--- src/rtl/uart_rx_fifo.sv ---
// ============================================================================
//  Module   : uart_rx_fifo
//  Brief    : UART receive buffer: edge-captured bytes into a FWFT FIFO with
//             level, full, sticky overrun/break and threshold interrupt.
//  Revision : 1.0 - initial release
// ============================================================================
`default_nettype none

module uart_rx_fifo #(
  parameter int DEPTH_LOG2 = 4,
  parameter int DATA_W     = 8
) (
  input  logic                  clk,
  input  logic                  reset,
  input  logic                  clr,
  input  logic                  in_valid,
  input  logic [DATA_W-1:0]     in_data,
  input  logic                  in_break,
  input  logic                  rd,
  input  logic                  err_clr,
  input  logic [DEPTH_LOG2:0]   thresh,
  output logic [DATA_W-1:0]     out_data,
  output logic                  out_valid,
  output logic                  full,
  output logic [DEPTH_LOG2:0]   level,
  output logic                  overrun,
  output logic                  break_flag,
  output logic                  thresh_irq
);

  localparam int                  c_depth_int = 1 << DEPTH_LOG2;
  localparam logic [DEPTH_LOG2:0] c_depth     = (DEPTH_LOG2+1)'(c_depth_int);
  localparam logic [DEPTH_LOG2:0] c_lvl_one   = (DEPTH_LOG2+1)'(1);
  localparam logic [DEPTH_LOG2-1:0] c_ptr_one = DEPTH_LOG2'(1);

  logic [DATA_W-1:0]     r_mem [c_depth_int];
  logic [DEPTH_LOG2-1:0] r_wr_ptr;
  logic [DEPTH_LOG2-1:0] r_rd_ptr;
  logic [DEPTH_LOG2:0]   r_level;
  logic                  r_in_valid_q;
  logic                  r_in_break_q;
  logic                  r_overrun;
  logic                  r_break_flag;
  logic                  r_thresh_irq;

  logic                  w_flush;
  logic                  w_push_req;
  logic                  w_brk_req;
  logic                  w_empty;
  logic                  w_full;
  logic                  w_pop;
  logic                  w_push;
  logic                  w_overrun_set;
  logic [DEPTH_LOG2:0]   w_level_nxt;

  assign w_flush    = reset | clr;
  assign w_push_req = in_valid & ~r_in_valid_q;
  assign w_brk_req  = in_break & ~r_in_break_q;
  assign w_empty    = (r_level == '0);
  assign w_full     = (r_level == c_depth);
  assign w_pop      = rd & ~w_empty;

  // A full FIFO still accepts a byte when the head leaves on the same edge.
  assign w_push        = w_push_req & (~w_full | w_pop);
  assign w_overrun_set = w_push_req & w_full & ~w_pop;

  always_comb begin
    w_level_nxt = r_level;
    if (w_push && !w_pop) begin
      w_level_nxt = r_level + c_lvl_one;
    end else if (w_pop && !w_push) begin
      w_level_nxt = r_level - c_lvl_one;
    end
  end

  always_ff @(posedge clk) begin
    if (w_flush) begin
      r_wr_ptr     <= '0;
      r_rd_ptr     <= '0;
      r_level      <= '0;
      r_in_valid_q <= 1'b0;
      r_in_break_q <= 1'b0;
      r_overrun    <= 1'b0;
      r_break_flag <= 1'b0;
      r_thresh_irq <= 1'b0;
    end else begin
      r_in_valid_q <= in_valid;
      r_in_break_q <= in_break;
      r_level      <= w_level_nxt;
      if (w_push) begin
        r_wr_ptr <= r_wr_ptr + c_ptr_one;
      end
      if (w_pop) begin
        r_rd_ptr <= r_rd_ptr + c_ptr_one;
      end
      // Sticky flags: a set event beats a simultaneous clear.
      if (w_overrun_set) begin
        r_overrun <= 1'b1;
      end else if (err_clr) begin
        r_overrun <= 1'b0;
      end
      if (w_brk_req) begin
        r_break_flag <= 1'b1;
      end else if (err_clr) begin
        r_break_flag <= 1'b0;
      end
      r_thresh_irq <= (thresh != '0) && (w_level_nxt >= thresh);
    end
  end

  // Storage carries no reset; entries are only observable once written.
  always_ff @(posedge clk) begin
    if (w_push && !w_flush) begin
      r_mem[r_wr_ptr] <= in_data;
    end
  end

  assign out_valid  = ~w_empty;
  assign out_data   = w_empty ? '0 : r_mem[r_rd_ptr];
  assign full       = w_full;
  assign level      = r_level;
  assign overrun    = r_overrun;
  assign break_flag = r_break_flag;
  assign thresh_irq = r_thresh_irq;

endmodule

`default_nettype wire
--- config.mk ---
export PLATFORM = asap7
export DESIGN_NAME = uart_rx_fifo
export DESIGN_NICKNAME = d
export VERILOG_FILES = /design/src/rtl/uart_rx_fifo.sv
export SDC_FILE = /design/constraint.sdc
export NUM_CORES = 1
export LEC_CHECK = 0
export BUFFER_PORTS_ARGS = -buffer_cell BUFx3_ASAP7_75t_R
export CORE_ASPECT_RATIO = 0.6
export CORE_MARGIN = 2
export CORE_UTILIZATION = 45
export CORNER = BC
export DETAILED_ROUTE_END_ITERATION = 7
export HOLD_SLACK_MARGIN = 12.0
export MAX_ROUTING_LAYER = M5
export PLACE_DENSITY = 0.7
export SLEW_MARGIN = 20
export SYNTH_ARGS = -nofsm -noshare
export SYNTH_HDL_FRONTEND = slang
export SYNTH_SLANG_ARGS = --single-unit
--- constraint.sdc ---
# times in ps, capacitances in fF
create_clock -name clk -period 240 [get_ports clk]
set_clock_uncertainty 15 [all_clocks]
set_input_delay 36 -clock clk [delete_from_list [all_inputs] [get_ports clk]]
set_output_delay 36 -clock clk [all_outputs]
set_load 1 [all_outputs]
Word-level counts from Yosys, hierarchy flattened. Memory sizes are Yosys's and may differ from the RTL's. A register that Yosys moved wholly into a read port is not among the register bits. Cells that the tools add are included.

$mul: 0. Bitwise logic cells: 13. Magnitude comparators: 1. Eq/ne operators: 1. Shifts and indexed selects: 0. $add $sub $neg: 4. Div/mod/pow operators: 0. Reductions and logical operators: 11. Muxes and demuxes: 10.

Operators with widths (number): two-way mux 5 bit (2); adder 4 x 1 -> 4 bit (second input constant) (2); two-way mux 4 bit (2); two-way mux 8 bit (1); bitwise AND 1 bit (6); adder 5 x 1 -> 5 bit (second input constant) (1); equality test 5 bit (second input constant) (1); greater-or-equal comparator 5 bit (1); logical NOT 5 bit (1); two-way mux 1 bit (5); inverter 1 bit (5); nonzero test 5 bit (1); subtractor 5 x 1 -> 5 bit (second input constant) (1); logical AND 1 bit (4); nonzero test 2 bit (2); logical NOT 1 bit (3); bitwise OR 1 bit (2).

Bits in read-only memories: 0. Input bits: 20. Memories: 1. Bits in registers: 18. Bits in latches: 0. RAM bits: 128.

Memory list: r_mem (words 16, width 8, rd ports 1, clocked after memory_dff 1, write ports 1, line 36) `logic [DATA_W-1:0] r_mem [c_depth_int];`.

Logic depth before layout (Yosys ltp). Gate-level depths: netlist (run 1).

Word-level depth: 11. Depth in mapped cells: 9.

Worst setup path before layout (run 1). Ideal clock, no wire load.

Path kind: flip-flop to flip-flop. Start: register r_level[0] (netlist: level[0]). End: memory r_mem[1][5]. Data arrival time: 198.6 ps. Data required time: 210.0 ps. Slack: 11.4 ps. Cell stages (with the launch flop): 10. Cell sequence: DFFHQNx1 -> BUFx6f -> AND4x2 -> AOI21x1 -> AND4x2 -> BUFx6f -> AND2x4 -> BUFx12f -> NOR2x1 -> AO21x2.

Cells in the longest elaborated chain, start to end: 8. Elaborated cells on any way between the ends: 10. Those cells by class: eq/ne (1); mux (2); bitwise (5); reduce/logical (2).

RTL lines: from (decl) (line 39) `logic [DEPTH_LOG2:0] r_level;`; from (signal assigned) (line 89) `r_level <= w_level_nxt;`; logical NOT 5 bit (line 59) `assign w_empty = (r_level == '0);`; inverter 1 bit (line 61) `assign w_pop = rd & ~w_empty;`; bitwise AND 1 bit (line 61); bitwise OR 1 bit * (line 64) `assign w_push = w_push_req & (~w_full | w_pop);`; bitwise AND 1 bit * (line 64); logical AND 1 bit * (line 113) `if (w_push && !w_flush) begin`; two-way mux 1 bit * (line 113); two-way mux 1 bit (implied by the code) * (line 114) `r_mem[r_wr_ptr] <= in_data;`; to (decl) (line 36).

Mark *: on every way between the ends. The rest lies on a longest branch, timed or not.

==> out/results.tsv, run 1 <==
stage	metric	value	unit
layout	final_cells	1029	
clocking	htree_num_levels	4	
timing	drv_slew	0	
clocking	cts_buffer_depth	2	
synthesis	ys_seq_area_share	41.6	%
placement	dp_cells	922	
die	ios	38	
synthesis	synth_warnings	1	
routing	detail_route.wl_per_cell	2.26	um
clocking	worstSkewPairLatency	64	ps
routing	ant_nets	0	
worst_setup_path	slowest_delay	52	ps
worst_setup_path	reg2reg_depth	8	
power	pwr-share-seq	45.1	%
grt	grt_pass1_wl	3.50	mm
clocking	root_buffer	BUFx4	
synthesis	yosys_register_bits	150	
placement	portBuffers	37	
die	die_h	15.8	um
synthesis	syn_inst	833	
die	die_area	376	um2
die	num_rows	43	
power	pwr-share-clk	43.2	%
routing	vias	7558	
worst_setup_path	crit_type	register to primary output	
clocking	clk_pin_slew	13	ps
die	core_area	228	um2
timing	finalCritPeriodShare	128	%
power	combPwrFrac	11.7	%
synthesis	synth_comb_area_leader	simple AND/OR/NAND/NOR gates	
die	die_w	23.7	um
timing	final-hold-violation-count	0	
layout	drive_above_1_share	32.8	%
worst_setup_path	crit_path_end_kind	primary output	
routing	drcViolationCount	0	
worst_setup_path	crit_chain	BUFx12f, BUFx12f, NAND2x1, OA211x2, OR3x1, AND3x1, OA21x2, BUFx3	
grt	grt-ovfl-total	0	
clocking	cts_tree	built	
placement	hpwl	1.46	mm
timing	setup_viol	8	
clocking	cts_sinks	150	
routing	drt_iter0_markers	260	
routing	wirelength_m2	1.08	mm
min_path	whs_endpoint	r_mem[6][6]	
power	ir_drop	0.00901	V
grt	grt_use_total	9.76	%
power	p_leak	88.7	nW
synthesis	syn_area	105	um2
worst_setup_path	cp_slowest_cell	DFFHQNx3	
timing	hold_ws	15.4	ps
synthesis	synth-compound-area-share	21.6	%
grt	grt_max_degree	33	
synthesis	yosys.area_share.adder	0.125	%
routing	avgViaCountPerCell	7.34	
synthesis	synth_nets	853	
worst_setup_path	r2r_end	thresh_irq	
worst_setup_path	rrSetupSlack	4	ps
synthesis	ys_types	32	
layout	layout.nets	950	
layout	antenna_cells	0	
timing	tightest_slew	91.5	ps
min_path	min_from	in_data[6]	
outcome	status	finished, violations left	
layout	syn_to_final_growth	15.0	%
timing	grt_setup_unrepaired	true	
min_path	min_path_cells	4	
placement	place.gp.congestion	0.626	
routing	dr_wl_m3	963	um
synthesis	syn_avg_cell_area	0.126	um2
routing	first_pass_iters	4	
synthesis	synthSimpleGateAreaFrac	27.0	%
worst_setup_path	arrival	255	ps
timing	fin_tns_setup	-520	ps
min_path	hold_path_class	input pin to register	
clocking	numCtsBuffers	17	
power	power_switching	0.564	mW
power	switching_share	24.7	%
timing	fin_ws	-66.1	ps
die	start_util	46.1	%
outcome	violations	negative setup slack	
synthesis	synthXorXnorAreaFrac	0.763	%
worst_setup_path	crit_top_cell	BUFx12f	
grt	grt_pass1_vias	6527	
power	p_int	1.72	mW
routing	wl_m4	225	um
run	drv_cap	0	
worst_setup_path	worstPathRequired	189	ps
power	p_per_area	18900	nW/um2
worst_setup_path	worstReg2RegStart	level[0]	
routing	wirelength	2.33	mm
timing	timing.fmax	3270	MHz
worst_setup_path	crit_path_max_fanout	14	
worst_setup_path	cp-start-kind	register	
timing	fin_crit	306	ps
timing	slew_headroom	71.4	%
==> worst max-delay path: cells and delay by family (launching register included) <==
family                 cells  cell delay (ps)
AOI/OAI and AO/OA          2               41
DFF                        1               52
and+or+nand+nor            3               46
buffers and inverters      3               47
==> cell families after synthesis <==
family / after synthesis
xor+xnor: 5
flops: 150
fa+ha+maj: 1
buf+inv: 140
simple gates: 310
compound gates: 227
==> flip-flops by register name, summed over array words and instances, names as in the netlist, named ones only <==
name / count
break_flag: 1
level: 5
overrun: 1
r_in_break_q: 1
r_in_valid_q: 1
r_mem: 128
r_rd_ptr: 4
r_wr_ptr: 4
thresh_irq: 1
==> area by class of cell <==
cell class / count / area (um2)
Timing Repair Buffer: 135 / 12.9
Inverter: 82 / 3.60
Timing Repair inverter: 1 / 0.0583
Clock inverter: 10 / 1.18
Clock buffer: 22 / 4.59
Sequential cell: 150 / 43.8
Fill cell: 1115 / 107
Tap cell: 86 / 2.51
Multi-Input combinational cell: 543 / 52.3
==> power groups by stage <==
stage / registers, mW / clock network [mW] / logic [mW]
after floorplan: 1.05 / 0 / 0.190
after global placement: 1.06 / 0 / 0.236
after detailed placement: 1.06 / 0 / 0.237
after CTS: 1.03 / 0.989 / 0.260
after global routing: 1.03 / 1.03 / 0.277
final: 1.03 / 0.985 / 0.267
==> through the flow <==
step,util (%),power (mW),setup WS [ps],instance area (um2)
3_5_place_dp,47.3,1.30,2.02,108
2_1_floorplan,-,1.24,11.4,105
6_report,53.0,2.28,-66.1,121
4_1_cts,52.7,2.28,-63.7,120
5_1_grt,53.0,2.33,-73.4,121
3_3_place_gp,47.3,1.30,2.12,108
==> per-layer routing <==
layer / global-route usage (%) / share of wire [%]
M3: 12.7 / 41
M7: - / 0
M5: 2.11 / 2.6
M4: 2.01 / 9.7
M6: - / 0
M2: 20.0 / 46
==> layout by cell type, fill, tap and decap left out, types with 16 or more instances in the layout <==
| cell | count |
|---|---|
| NOR2x1 | 128 |
| AO21x1 | 126 |
| BUFx2 | 61 |
| NAND2x1 | 68 |
| BUFx3 | 50 |
| OR3x1 | 38 |
| OA21x2 | 18 |
| BUFx10 | 16 |
| DFFHQNx1 | 149 |
| OA211x2 | 66 |
| AND3x1 | 25 |
| INVx1 | 81 |
==> synth_stat cells <==
master | number | area, um2
AND3x1 | 25 | 2.19
OAI21x1 | 1 | 0.117
DFFHQNx1 | 150 | 43.7
AOI21x1 | 2 | 0.233
OR2x2 | 5 | 0.437
AND5x1 | 3 | 0.350
NAND2x1 | 69 | 6.04
AND2x4 | 11 | 1.60
AO32x1 | 1 | 0.117
NOR2x1 | 128 | 11.2
OR3x1 | 38 | 3.32
AO33x2 | 1 | 0.146
OR5x1 | 2 | 0.233
NAND3x1 | 4 | 0.642
AO21x2 | 8 | 0.816
INVx1 | 82 | 3.59
BUFx3 | 10 | 0.875
BUFx6f | 7 | 1.02
OA21x2 | 18 | 1.84
AOI221x1 | 1 | 0.204
AO21x1 | 126 | 11.0
AND4x2 | 5 | 0.583
OA211x2 | 66 | 7.70
MAJx2 | 1 | 0.131
AO22x1 | 2 | 0.262
BUFx12f | 5 | 1.31
AND2x2 | 16 | 1.40
XNOR2x2 | 3 | 0.481
OA31x2 | 1 | 0.219
BUFx2 | 36 | 2.62
OR4x1 | 4 | 0.408
XOR2x2 | 2 | 0.321
==> timing repair <==
| item | in CTS | in global routing |
|---|---|---|
| endpoints found under the setup margin | 10 | 10 |
| pin swaps | 4 | 9 |
| cloned | 8 | 0 |
| gates resized for setup | 25 | 7 |
| hold buffers | 60 | 1 |
| setup buffers | 3 | 3 |
| endpoints found under the hold margin | 146 | 1 |
==> worst max-delay path by stage <==
stage	from	to	slack [ps]	cells past startpoint
2_1_floorplan	level[0]	r_mem[1][5]	11	9
4_1_cts	register	out_data[5]	-64	8
5_1_grt	register	out_data[2]	-73	8
3_5_place_dp	register	out_data[1]	2	7
6_report	register	out_data[4]	-66	8
3_3_place_gp	register	out_data[1]	2	7
(Power assumes the default switching activity.)
==> inputs of run 2 (changes only) <==
--- a/config.mk
+++ b/config.mk
@@ -18,3 +18,4 @@
 export SYNTH_ARGS = -nofsm -noshare
 export SYNTH_HDL_FRONTEND = slang
 export SYNTH_SLANG_ARGS = --single-unit
+export TNS_END_PERCENT = 10
==> run 2 against run 1 <==
The run still ends with negative setup slack unresolved; routed wire length fell by 0.90%; critical endpoint unchanged; first-iteration DRC count rose by 5.0%; sequential share of layout area rose by 0.14 points; largest power group unchanged.
==> out/results.tsv, run 2 (synthesis results as in run 1) <==
stage	metric	value	unit
clocking	cts_tree	built	
layout	final_cells	1024	
timing	drv_slew	0	
worst_setup_path	crit_path_end_kind	primary output	
timing	grt_setup_unrepaired	true	
timing	fin_crit	306	ps
layout	antenna_cells	0	
routing	first_pass_iters	4	
grt	grt_pass1_wl	3.48	mm
layout	fillCellCount	1121	
placement	portBuffers	37	
die	start_util	46.1	%
timing	timing.fmax	3270	MHz
power	ir_drop	0.00896	V
worst_setup_path	crit_path_max_fanout	14	
grt	grt-ovfl-total	0	
timing	slew_headroom	71.7	%
die	core_area	228	um2
clocking	cts_buffer_depth	2	
routing	vias	7523	
clocking	numCtsBuffers	17	
die	die_area	376	um2
grt	grt_max_degree	33	
layout	syn_to_final_growth	14.5	%
run	drv_cap	0	
placement	dp_cells	922	
worst_setup_path	crit_type	register to primary output	
clocking	root_buffer	BUFx4	
die	die_w	23.7	um
min_path	hold_path_class	input pin to register	
timing	fin_ws	-66.2	ps
routing	ant_nets	0	
outcome	status	finished, violations left	
outcome	violations	negative setup slack	
layout	largest_register_ffs	128	
routing	drcViolationCount	0	
worst_setup_path	cp-start-kind	register	
layout	final_common_cell	DFFHQNx1	
layout	layout.nets	945	
layout	drive_above_1_share	32.3	%
power	p_leak	88.0	nW
layout	final_area	120	um2
clocking	cts_sinks	150	
power	p_per_area	18900	nW/um2
routing	detail_route.wl_per_cell	2.25	um
placement	placed_area	108	um2
timing	finalCritPeriodShare	128	%
timing	setup_viol	9	
timing	final-hold-violation-count	0	
clocking	clk_pin_slew	13	ps
timing	tightest_slew	90.7	ps
routing	wirelength	2.31	mm
worst_setup_path	arrival	255	ps
power	total_power	2.27	mW
grt	grt_pass1_vias	6509	
layout	layout_common_cells	DFFHQNx1 (149), NOR2x1 (128), AO21x1 (126)	
layout	regMostFlops	r_mem	
worst_setup_path	rrSetupSlack	3	ps
routing	drt_iter0_markers	273	
die	num_rows	43	
layout	post-route-util	52.8	%
die	die_h	15.8	um
placement	hpwl	1.46	mm
grt	grt_use_total	9.69	%
routing	avgViaCountPerCell	7.35	
clocking	worstSkewPairLatency	64	ps
placement	place.gp.congestion	0.626	
die	ios	38	
worst_setup_path	worstPathRequired	189	ps
clocking	htree_num_levels	4	
## run 2: changes by cell type in the layout (fill, tap and decap cells not counted)
| cell | previous run | this run |
|---|---|---|
| NAND2x2 | 1 | 0 |
| BUFx3 | 50 | 47 |
| BUFx4f | 7 | 6 |
| NAND2x1 | 68 | 69 |
| INVx3 | 3 | 4 |
| INVx2 | 2 | 0 |
## run 2: cell type report
| cell class | instances | area (um2) | area share, % |
|---|---|---|---|
| Multi-Input combinational cell | 543 | 52.2 | 43.4 |
| Sequential cell | 150 | 43.8 | 36.3 |
| Timing Repair Buffer | 131 | 12.5 | 10.4 |
| Clock buffer | 22 | 4.59 | 3.81 |
| Inverter | 82 | 3.62 | 3.00 |
| Tap cell | 86 | 2.51 | 2.08 |
| Clock inverter | 10 | 1.18 | 0.981 |
## run 2: final timing paths
path,startpoint,end,depth (start not counted)
min,in_data[6],r_mem[6][6],4
min reg2reg,r_rd_ptr[2],register,2
max,register,out_data[4],8
max reg2reg,level[0],thresh_irq,8
## run 2: repair_timing
action | in CTS | in global routing
setup endpoints to repair | 10 | 11
cloned | 6 | 1
gates resized for setup | 27 | 3
setup buffers | 2 | 0
hold buffers | 60 | 1
endpoints found under the hold margin | 146 | 1
pin swaps | 5 | 6
## run 2: critical path, stage by stage, from the launching register on
cell and delay [ps]:
DFFHQNx3 51, BUFx12f 19, BUFx12f 16, NAND2x1 7, OA211x2 25, OR3x1 24
AND3x1 14, OA21x2 16, BUFx3 13
## run 2: stage by stage
stage | hold slack [ps] | setup TNS [ps] | setup WS (ps)
2_1_floorplan | 24.0 | 0 | 11.4
3_3_place_gp | 31.9 | 0 | 2.12
3_5_place_dp | 31.8 | 0 | 2.02
4_1_cts | 12.1 | -507 | -63.5
5_1_grt | 13.3 | -604 | -74.2
6_report | 15.0 | -523 | -66.2
## run 2: where the power goes
| group | internal (mW) | switching, mW | total (mW) |
|---|---|---|---|
| clock network | 0.565 | 0.419 | 0.984 |
| registers | 0.997 | 0.0318 | 1.03 |
| logic | 0.153 | 0.110 | 0.263 |
## run 2: per-layer routing
| layer | routed length [um] | vias to the layer above | track usage (%) | part of all wire, % |
|---|---|---|---|---|
| M7 | 0 | - | - | 0 |
| M1 | - | 2958 | - | - |
| M3 | 955 | 458 | 12.6 | 41 |
| M5 | 61 | 0 | 2.11 | 2.6 |
| M2 | 1060 | 4056 | 20.0 | 46 |
| M6 | 0 | 0 | - | 0 |
| M4 | 228 | 51 | 1.82 | 9.9 |
